[src/rtl/our_clk_div_pkg.sv]
// our_clk_div_pkg: shared width, reset defaults, channel config type and clamp helper.
// Build option: OUR_CLK_DIV_PHASE_EN adds a phase field to the channel config.
package our_clk_div_pkg;
  localparam int CNT_W = 32;
  localparam int DEF_DIV = 10000;
  localparam int DEF_HIGH = 5000;
  typedef struct packed {
    logic [CNT_W-1:0] div;
    logic [CNT_W-1:0] high;
`ifdef OUR_CLK_DIV_PHASE_EN
    logic [CNT_W-1:0] phase;
`endif
  } cfg_t;
  // forces div >= 2 and 1 <= high < div so every channel toggles
  function automatic cfg_t clamp(input cfg_t c);
    cfg_t r;
    r = c;
    r.div = c.div < CNT_W'(2) ? CNT_W'(2) : c.div;
    r.high = c.high == '0 ? CNT_W'(1) : c.high;
    r.high = r.high >= r.div ? r.div - CNT_W'(1) : r.high;
`ifdef OUR_CLK_DIV_PHASE_EN
    r.phase = r.phase >= r.div ? r.div - CNT_W'(1) : r.phase;
`endif
    return r;
  endfunction
endpackage

[src/rtl/our_clk_div_chan.sv]
// our_clk_div_chan: one divider channel with shadow/active config applied at period boundaries.
// Ports: clk, rst_n (async active-low), en_i run enable, wr_i shadow write, cfg_i config,
//        restart_i phase restart, clk_o divided clock, tick_o rise strobe, pend_o shadow pending.
// Build option: OUR_CLK_DIV_PHASE_EN makes start/restart load the configured phase.
module our_clk_div_chan
  import our_clk_div_pkg::*;
#(
  parameter logic [CNT_W-1:0] DIV0  = CNT_W'(DEF_DIV),
  parameter logic [CNT_W-1:0] HIGH0 = CNT_W'(DEF_HIGH)
) (
  input  logic clk,
  input  logic rst_n,
  input  logic en_i,
  input  logic wr_i,
  input  cfg_t cfg_i,
  input  logic restart_i,
  output logic clk_o,
  output logic tick_o,
  output logic pend_o
);
  localparam cfg_t RST_CFG = '{div: DIV0, high: HIGH0, default: '0};
  cfg_t act_q, act_d, shd_q, shd_d;
  logic run_q, run_d, pend_q, pend_d, clk_q, clk_d, tick_q, tick_d;
  logic wrap, rs, start, apply;
  logic [CNT_W-1:0] cnt_q, cnt_d, st;
  always_comb begin
    wrap   = run_q && cnt_q == act_q.div - CNT_W'(1);
    rs     = run_q && restart_i;
    start  = !run_q && en_i;
    // idle channels take the shadow at once; running ones only at a boundary
    apply  = pend_q && (!run_q || wrap || rs);
    act_d  = apply ? clamp(shd_q) : act_q;
    shd_d  = wr_i ? cfg_i : shd_q;
    // a write in the same cycle as a copy keeps the new value pending
    pend_d = wr_i || (pend_q && !apply);
`ifdef OUR_CLK_DIV_PHASE_EN
    st     = act_d.phase;
`else
    st     = '0;
`endif
    // restart outranks the wrap, so a pending stop waits for the next boundary
    run_d  = start || (run_q && (rs || !wrap || en_i));
    cnt_d  = (start || rs) ? st : (!run_q || wrap) ? '0 : cnt_q + CNT_W'(1);
    clk_d  = run_q && cnt_q < act_q.high;
    tick_d = clk_d && !clk_q;
  end
  always_ff @(posedge clk or negedge rst_n) begin
    if (!rst_n) begin
      run_q  <= 1'b0;
      cnt_q  <= '0;
      act_q  <= RST_CFG;
      shd_q  <= RST_CFG;
      pend_q <= 1'b0;
      clk_q  <= 1'b0;
      tick_q <= 1'b0;
    end else begin
      run_q  <= run_d;
      cnt_q  <= cnt_d;
      act_q  <= act_d;
      shd_q  <= shd_d;
      pend_q <= pend_d;
      clk_q  <= clk_d;
      tick_q <= tick_d;
    end
  end
  assign clk_o  = clk_q;
  assign tick_o = tick_q;
  assign pend_o = pend_q;
endmodule

[src/rtl/our_clk_div_multi.sv]
// our_clk_div_multi: NCH-channel programmable clock divider with glitch-free runtime reconfiguration.
// Ports: clk, rst_n (async active-low), ch_en per-channel enable, cfg_wr/cfg_ch/cfg_div/cfg_high
//        config write, sync_restart common phase restart, clk_out divided clocks, tick rise strobes,
//        cfg_pending shadow-not-yet-applied flags.
// Build option: OUR_CLK_DIV_PHASE_EN adds cfg_phase, loaded as the start/restart count.
module our_clk_div_multi #(
  parameter int NCH      = 4,
  parameter int CNT_W    = our_clk_div_pkg::CNT_W,
  parameter int DEF_DIV  = our_clk_div_pkg::DEF_DIV,
  parameter int DEF_HIGH = our_clk_div_pkg::DEF_HIGH,
  localparam int CH_W    = NCH > 1 ? $clog2(NCH) : 1
) (
  input  logic             clk,
  input  logic             rst_n,
  input  logic [NCH-1:0]   ch_en,
  input  logic             cfg_wr,
  input  logic [CH_W-1:0]  cfg_ch,
  input  logic [CNT_W-1:0] cfg_div,
  input  logic [CNT_W-1:0] cfg_high,
`ifdef OUR_CLK_DIV_PHASE_EN
  input  logic [CNT_W-1:0] cfg_phase,
`endif
  input  logic             sync_restart,
  output logic [NCH-1:0]   clk_out,
  output logic [NCH-1:0]   tick,
  output logic [NCH-1:0]   cfg_pending
);
  localparam int PW = our_clk_div_pkg::CNT_W;
  our_clk_div_pkg::cfg_t cfg;
  always_comb begin
    cfg = '0;
    cfg.div = PW'(cfg_div);
    cfg.high = PW'(cfg_high);
`ifdef OUR_CLK_DIV_PHASE_EN
    cfg.phase = PW'(cfg_phase);
`endif
  end
  // channel indices at or above NCH match no instance, so such writes are dropped
  for (genvar i = 0; i < NCH; i++) begin : g_ch
    our_clk_div_chan #(
      .DIV0(PW'(DEF_DIV)),
      .HIGH0(PW'(DEF_HIGH))
    ) u_chan (
      .clk(clk),
      .rst_n(rst_n),
      .en_i(ch_en[i]),
      .wr_i(cfg_wr && cfg_ch == CH_W'(i)),
      .cfg_i(cfg),
      .restart_i(sync_restart),
      .clk_o(clk_out[i]),
      .tick_o(tick[i]),
      .pend_o(cfg_pending[i])
    );
  end
endmodule
[config.mk]
export PLATFORM = asap7
export DESIGN_NAME = our_clk_div_multi
export DESIGN_NICKNAME = d
export VERILOG_FILES = /design/src/rtl/our_clk_div_pkg.sv /design/src/rtl/our_clk_div_chan.sv /design/src/rtl/our_clk_div_multi.sv
export SDC_FILE = /design/constraint.sdc
export NUM_CORES = 2
export LEC_CHECK = 0
export BUFFER_PORTS_ARGS = -buffer_cell BUFx4_ASAP7_75t_R
export CAP_MARGIN = 20
export CORE_ASPECT_RATIO = 0.6
export CORE_UTILIZATION = 49
export CORNER = TC
export DETAILED_ROUTE_END_ITERATION = 16
export PLACE_DENSITY = 0.63
export SYNTH_ARGS = -nofsm -noshare
export SYNTH_HDL_FRONTEND = slang
export SYNTH_HIERARCHICAL = 1
export SYNTH_MINIMUM_KEEP_SIZE = 0
export SYNTH_SLANG_ARGS = --single-unit
[constraint.sdc]
# times in ps, capacitances in fF
create_clock -name clk -period 570 [get_ports clk]
set_clock_uncertainty 10 [all_clocks]
set_input_delay 28.5 -clock clk [delete_from_list [all_inputs] [get_ports clk]]
set_output_delay 28.5 -clock clk [all_outputs]
set_load 5 [all_outputs]
Yosys cells after proc, flatten, opt, wreduce, memory -nomap -nowiden
Index checks and enable logic that the tools add are counted. Widths: inputs -> output; s select.

Memory bits (read-only): 0. Latch bits: 0. Register bits after elaboration: 656. Memories kept: 0. Memory bits (writable): 0. Input port bits: 74.

Div/mod/pow operators: 0. Muxes and demuxes: 20. Bitwise operators: 0. Reduce and logical (&&, ||, !) cells: 85. Equal/unequal tests: 7. Shift-type cells: 0. Add/subtract/negate cells: 12. $mul: 0. Order comparisons: 12.

Operators by type and width (count): $mux 32 (20); $sub 32x1->32 const B (8); $add 32x1->32 const B (4); $eq 32x32->1 (4); $ge 32x32->1 (4); $logic_not 32->1 (4); $lt 32x2->1 const B (4); $lt 32x32->1 (4); $logic_and 1x1->1 (36); $logic_or 1x1->1 (28); $logic_not 1->1 (16); $eq 2x2->1 const B (2); $eq 2x1->1 const B (1); $logic_not 2->1 (1).

Longest topological paths before layout
Depth in word-level cells: 9. Depth in mapped cells: 12. Depth with buffers taken out: 9.

Hierarchy
Netlist, hierarchy kept.

Modules (own cells, without submodules): our_clk_div_chan (area an instance 158.412 sq um, cells an instance 1145, instances 4); our_clk_div_multi (area an instance 0.510 sq um, cells an instance 6, instances 1).

Worst setup path after synthesis
No wires, ideal clock.

Path kind: register to register. From: reg g_ch[0].u_chan.cnt_q[0]. To: reg g_ch[0].u_chan.cnt_q[31]. Stages on the path, launching flop included: 12. Setup time: 18.8 ps. Arrival time: 510.7 ps. Period minus slack after synthesis: 539.5 ps. Setup slack: 30.5 ps. Cell sequence: DFFASRHQNx1 BUFx4f OR5x1 OR5x1 OR5x1 BUFx3 OR5x1 OR3x1 OR3x1 OR3x1 XOR2x2 AND2x2.

Word-level cells in the longest chain between the ends: 5. Elaborated cells on any way between the ends: 6.

RTL lines: from (decl) (line our_clk_div_chan.sv:25) `logic [CNT_W-1:0] cnt_q, cnt_d, st;`; from (signal assigned) (line our_clk_div_chan.sv:58) `cnt_q <= cnt_d;`; branches (longest 3 deep; another with $add 32x1->32); $mux 32 * (2 in series) (line our_clk_div_chan.sv:43) `cnt_d = (start || rs) ? st : (!run_q || wrap) ? '0 : cnt_q + CNT_W'(1);`; net g_ch[0].u_chan.cnt_d[31] (line our_clk_div_chan.sv:25).

Mark *: on every way through the listed nets, which the timed path passes. A chain may end at the register's enable or synchronous reset.

Final worst setup path
From: reg g_ch[1].u_chan/act_q[39] in the netlist's numbering. To: reg g_ch[1].u_chan/act_q[7] in the netlist's numbering.

Word-level cells in the longest chain between the ends: 6.

RTL lines: from (decl) (line our_clk_div_chan.sv:22) `cfg_t act_q, act_d, shd_q, shd_d;`; from (signal assigned) (line our_clk_div_chan.sv:59) `act_q <= act_d;`; $sub 32x1->32 (line our_clk_div_chan.sv:27) `wrap = run_q && cnt_q == act_q.div - CNT_W'(1);`; $eq 32x32->1 (line our_clk_div_chan.sv:27); $logic_and 1x1->1 (line our_clk_div_chan.sv:27); $logic_or 1x1->1 (2 in series) (line our_clk_div_chan.sv:31) `apply = pend_q && (!run_q || wrap || rs);`; $logic_and 1x1->1 (line our_clk_div_chan.sv:31).

Every way passes these cells.

==> results.txt <==
Critical Path RT: 638 ps
vias in the first global route: 39600
synthesized flop and latch total: 656
HP Class: in -> async
Peak supply drop: 2800 uV
final setup fails: 0
area delta synth->final: 10.8%
Iteration-0 DRC Markers: 1241
Synth top cells by count: 656 x DFFASRHQNx1, 384 x INVx1, 360 x OA21x2, 340 x BUFx2, 336 x AO21x1
Total Routing Usage GR: 0.130
max_slew headroom: 0.218
crit-path max cell delay: 70 ps
mean number of vias per cell: 8.23
final hold vios: 0
min cycle time layout: 551 ps
largest net degree at the start of global routing: 91
final instance area: 703 um^2
PortBufs: 85
DP Wirelength: 11600 um
Cell variety after synth: 38
I/O pin count: 86
Top FF cell, synth: DFFASRHQNx1
total number of vias: 46500
crit end category: register
CTS tree: built
Synth async-reset ratio: 1.00
Crit path top cell by count: AND3x1
Layout Nets: 5447
WP data arrival: 620 ps
largest cells by area after synthesis: DFFASRHQNx1 39%, XNOR2x2 5.9%, OA21x2 5.8%, AO21x1 4.6%, AND2x2 4.2%
Worst-Skew Late Latency: 90 ps
global-route wire length before repair: 23700 um
CP max FO: 64
slowest CP cell: DFFASRHQNx1
area of the core: 1280 um^2
CP startpoint kind: register
die width: 48.4 um
deepest clock path buffer count: 3
post-synth design cell area: 634 um^2
Die ar.: 1450 um^2
post-route DRC violation count: 0
top-count cell post-synth: DFFASRHQNx1
cells after synthesis: 4586
Critical path origin: g_ch[1].u_chan/act_q[39]$_DFFE_PN0P_
number of core rows: 102
post-route ant nets: 0
RSZ-0062 raised after global routing: false
share of layout cells above drive strength 1: 0.331
Die Ht: 29.9 um
period utilization: 0.967
Max Cap Violations: 0
CTS buffer count: 36
synth warn: 36
# diodes: 0
RR Startpoint: g_ch[1].u_chan/act_q[39]$_DFFE_PN0P_
syn_area_per_cell: 0.138 um^2
starting density of the core: 0.496
Avg WL per Cell: 2.84 um
cell taking the most area after synthesis: DFFASRHQNx1
Clock Sinks: 656
Critical Setup Path Class: reg -> reg
Initial DRT Pass Iterations: 4
status: finished, final reports clean
Post-DP Area: 671 um^2
final setup TNS: 0 ps
top-area cell type share of the netlist area: 0.392
sequential-to-total area share from yosys stat: 0.392
htree depth: 2
WL final: 16000 um
Worst-path clk slew: 19 ps
Pleak: 507 nW
GPL Wtd Cong: 0.595
crit-path cells: AND4x1 -> AND3x1 -> BUFx3 -> AND3x1 -> XNOR2x2 -> AO21x1 -> OR5x1 -> OA31x2 -> BUFx6f -> OR4x1 -> OA21x2
gr ovfl total: 0
postcts setup bufs: 0
upper clock frequency limit: 1810 MHz
power per cell area: 6770 nW/um^2
slew of the pin with the lowest slew margin: 250 ps
Root Driver: BUFx16f
max-slew violations: 0
## path summary, 6_finish.rpt
path | to | slack [ps] | cells after the start
worst min-delay path | g_ch[1].u_chan/act_q[27]$_DFFE_PN0P_ | 6 | 5
worst max register to register | g_ch[1].u_chan/act_q[7]$_DFFE_PN1P_ | 19 | 11
min in group clk | g_ch[0].u_chan/shd_q[53]$_DFFE_PN0P_ | 8 | 4
worst min register to register | g_ch[1].u_chan/act_q[1]$_DFFE_PN0P_ | 49 | 1
max in group asynchronous | g_ch[0].u_chan/cnt_q[4]$_DFF_PN0_ | 388 | 6
worst max-delay path | g_ch[1].u_chan/act_q[7]$_DFFE_PN1P_ | 19 | 11
## area by class of cell
| class | instances | area, um^2 |
|---|---|---|
| well taps | 256 | 7.46 |
| inverters | 386 | 16.9 |
| clock buffers | 49 | 17.6 |
| repair buffers | 449 | 39.7 |
| tie cells | 656 | 28.7 |
| multi-input cells | 3188 | 342 |
| fillers | 6821 | 575 |
| flip-flops and latches | 656 | 249 |
| clock inverters | 13 | 1.47 |
## state kept, by name, indices dropped and copies added, names as in the netlist
register            count
g_ch.u_chan/act_q     256
g_ch.u_chan/clk_o       4
g_ch.u_chan/cnt_q     128
g_ch.u_chan/pend_o      4
g_ch.u_chan/run_q       4
g_ch.u_chan/shd_q     256
g_ch.u_chan/tick_o      4
## power by group
group / leakage [nW] / internal [mW] / total (mW) / switching (mW)
sequential: 112 / 1.46 / 1.78 / 0.314
clock: 29.8 / 0.702 / 1.22 / 0.516
combinational: 365 / 0.937 / 1.76 / 0.824
## per-layer routing
metal / part of all wire / global-route usage / up-vias / wire length (um)
M7: 0 / 0 / - / 0
M6: 0 / 0 / 0 / 0
M5: 0.015 / 0.0145 / 0 / 235
M4: 0.15 / 0.0502 / 174 / 2390
M3: 0.44 / 0.234 / 3027 / 7120
M2: 0.39 / 0.346 / 26600 / 6270
M1: - / - / 16700 / -
## per-stage QoR
| step | power [mW] | worst slack [ps] | utilization | hold WS, ps | instances |
|---|---|---|---|---|---|
| floorplan | 3.23 | 30.5 | - | -8.17 | 5238 |
| global placement | 3.51 | 31.9 | 0.525 | 27.3 | 5417 |
| detailed placement | 3.52 | 28.5 | 0.525 | 27.1 | 5417 |
| CTS | 4.75 | 31.6 | 0.550 | 0.0765 | 5653 |
| global route | 4.90 | 10.4 | 0.550 | 4.57 | 5653 |
| finish | 4.76 | 18.6 | 0.550 | 6.30 | 5653 |
## placed cells by master, fill, tap and decap left out, drive strengths merged, types with 8 or more instances in the layout
cell type and n:
AND2 308, OA22 16, AO221 24, AO22 68, OR3 88, OA211 72, TIEHI 656, NAND2 192
OR5 32, NOR3 20, INV 398, AND5 52, AO21 336, AOI22 28, OR4 120, XOR2 112
OA21 360, OAI21 56, DFFASRHQN 656, AOI211 8, NOR2 268, BUF 498, MAJ 72, AOI21 192
AND3 244, NAND3 24, OR2 76, OA31 12, XNOR2 232, AND4 160
## timing repair
action                                 CTS  global route
endpoints found under the hold margin  365             0
setup endpoints to repair                0             0
hold buffers                           174             0
## critical path, delay by kind of cell, from the launching register on
| kind | cells | cell delay (ps) |
|---|---|---|
| simple gates | 5 | 244 |
| compound gates | 3 | 75 |
| flops | 1 | 70 |
| buf+inv | 2 | 69 |
| xor+xnor | 1 | 35 |
## cells by family (layout without fill, tap and decap cells)
group / count (synthesis) / count (layout) / share of synthesized area
adders and majority gates: 72 / 72 / 0.0149
DFF: 656 / 656 / 0.392
xor gates and xnor gates: 344 / 344 / 0.0870
buffers and inverters: 738 / 897 / 0.0676
other: 4 / 656 / 0.000276
AOI/OAI and AO/OA: 1188 / 1188 / 0.204
and+or+nand+nor: 1584 / 1584 / 0.234
No activity file was read; power rests on OpenSTA's default activity.
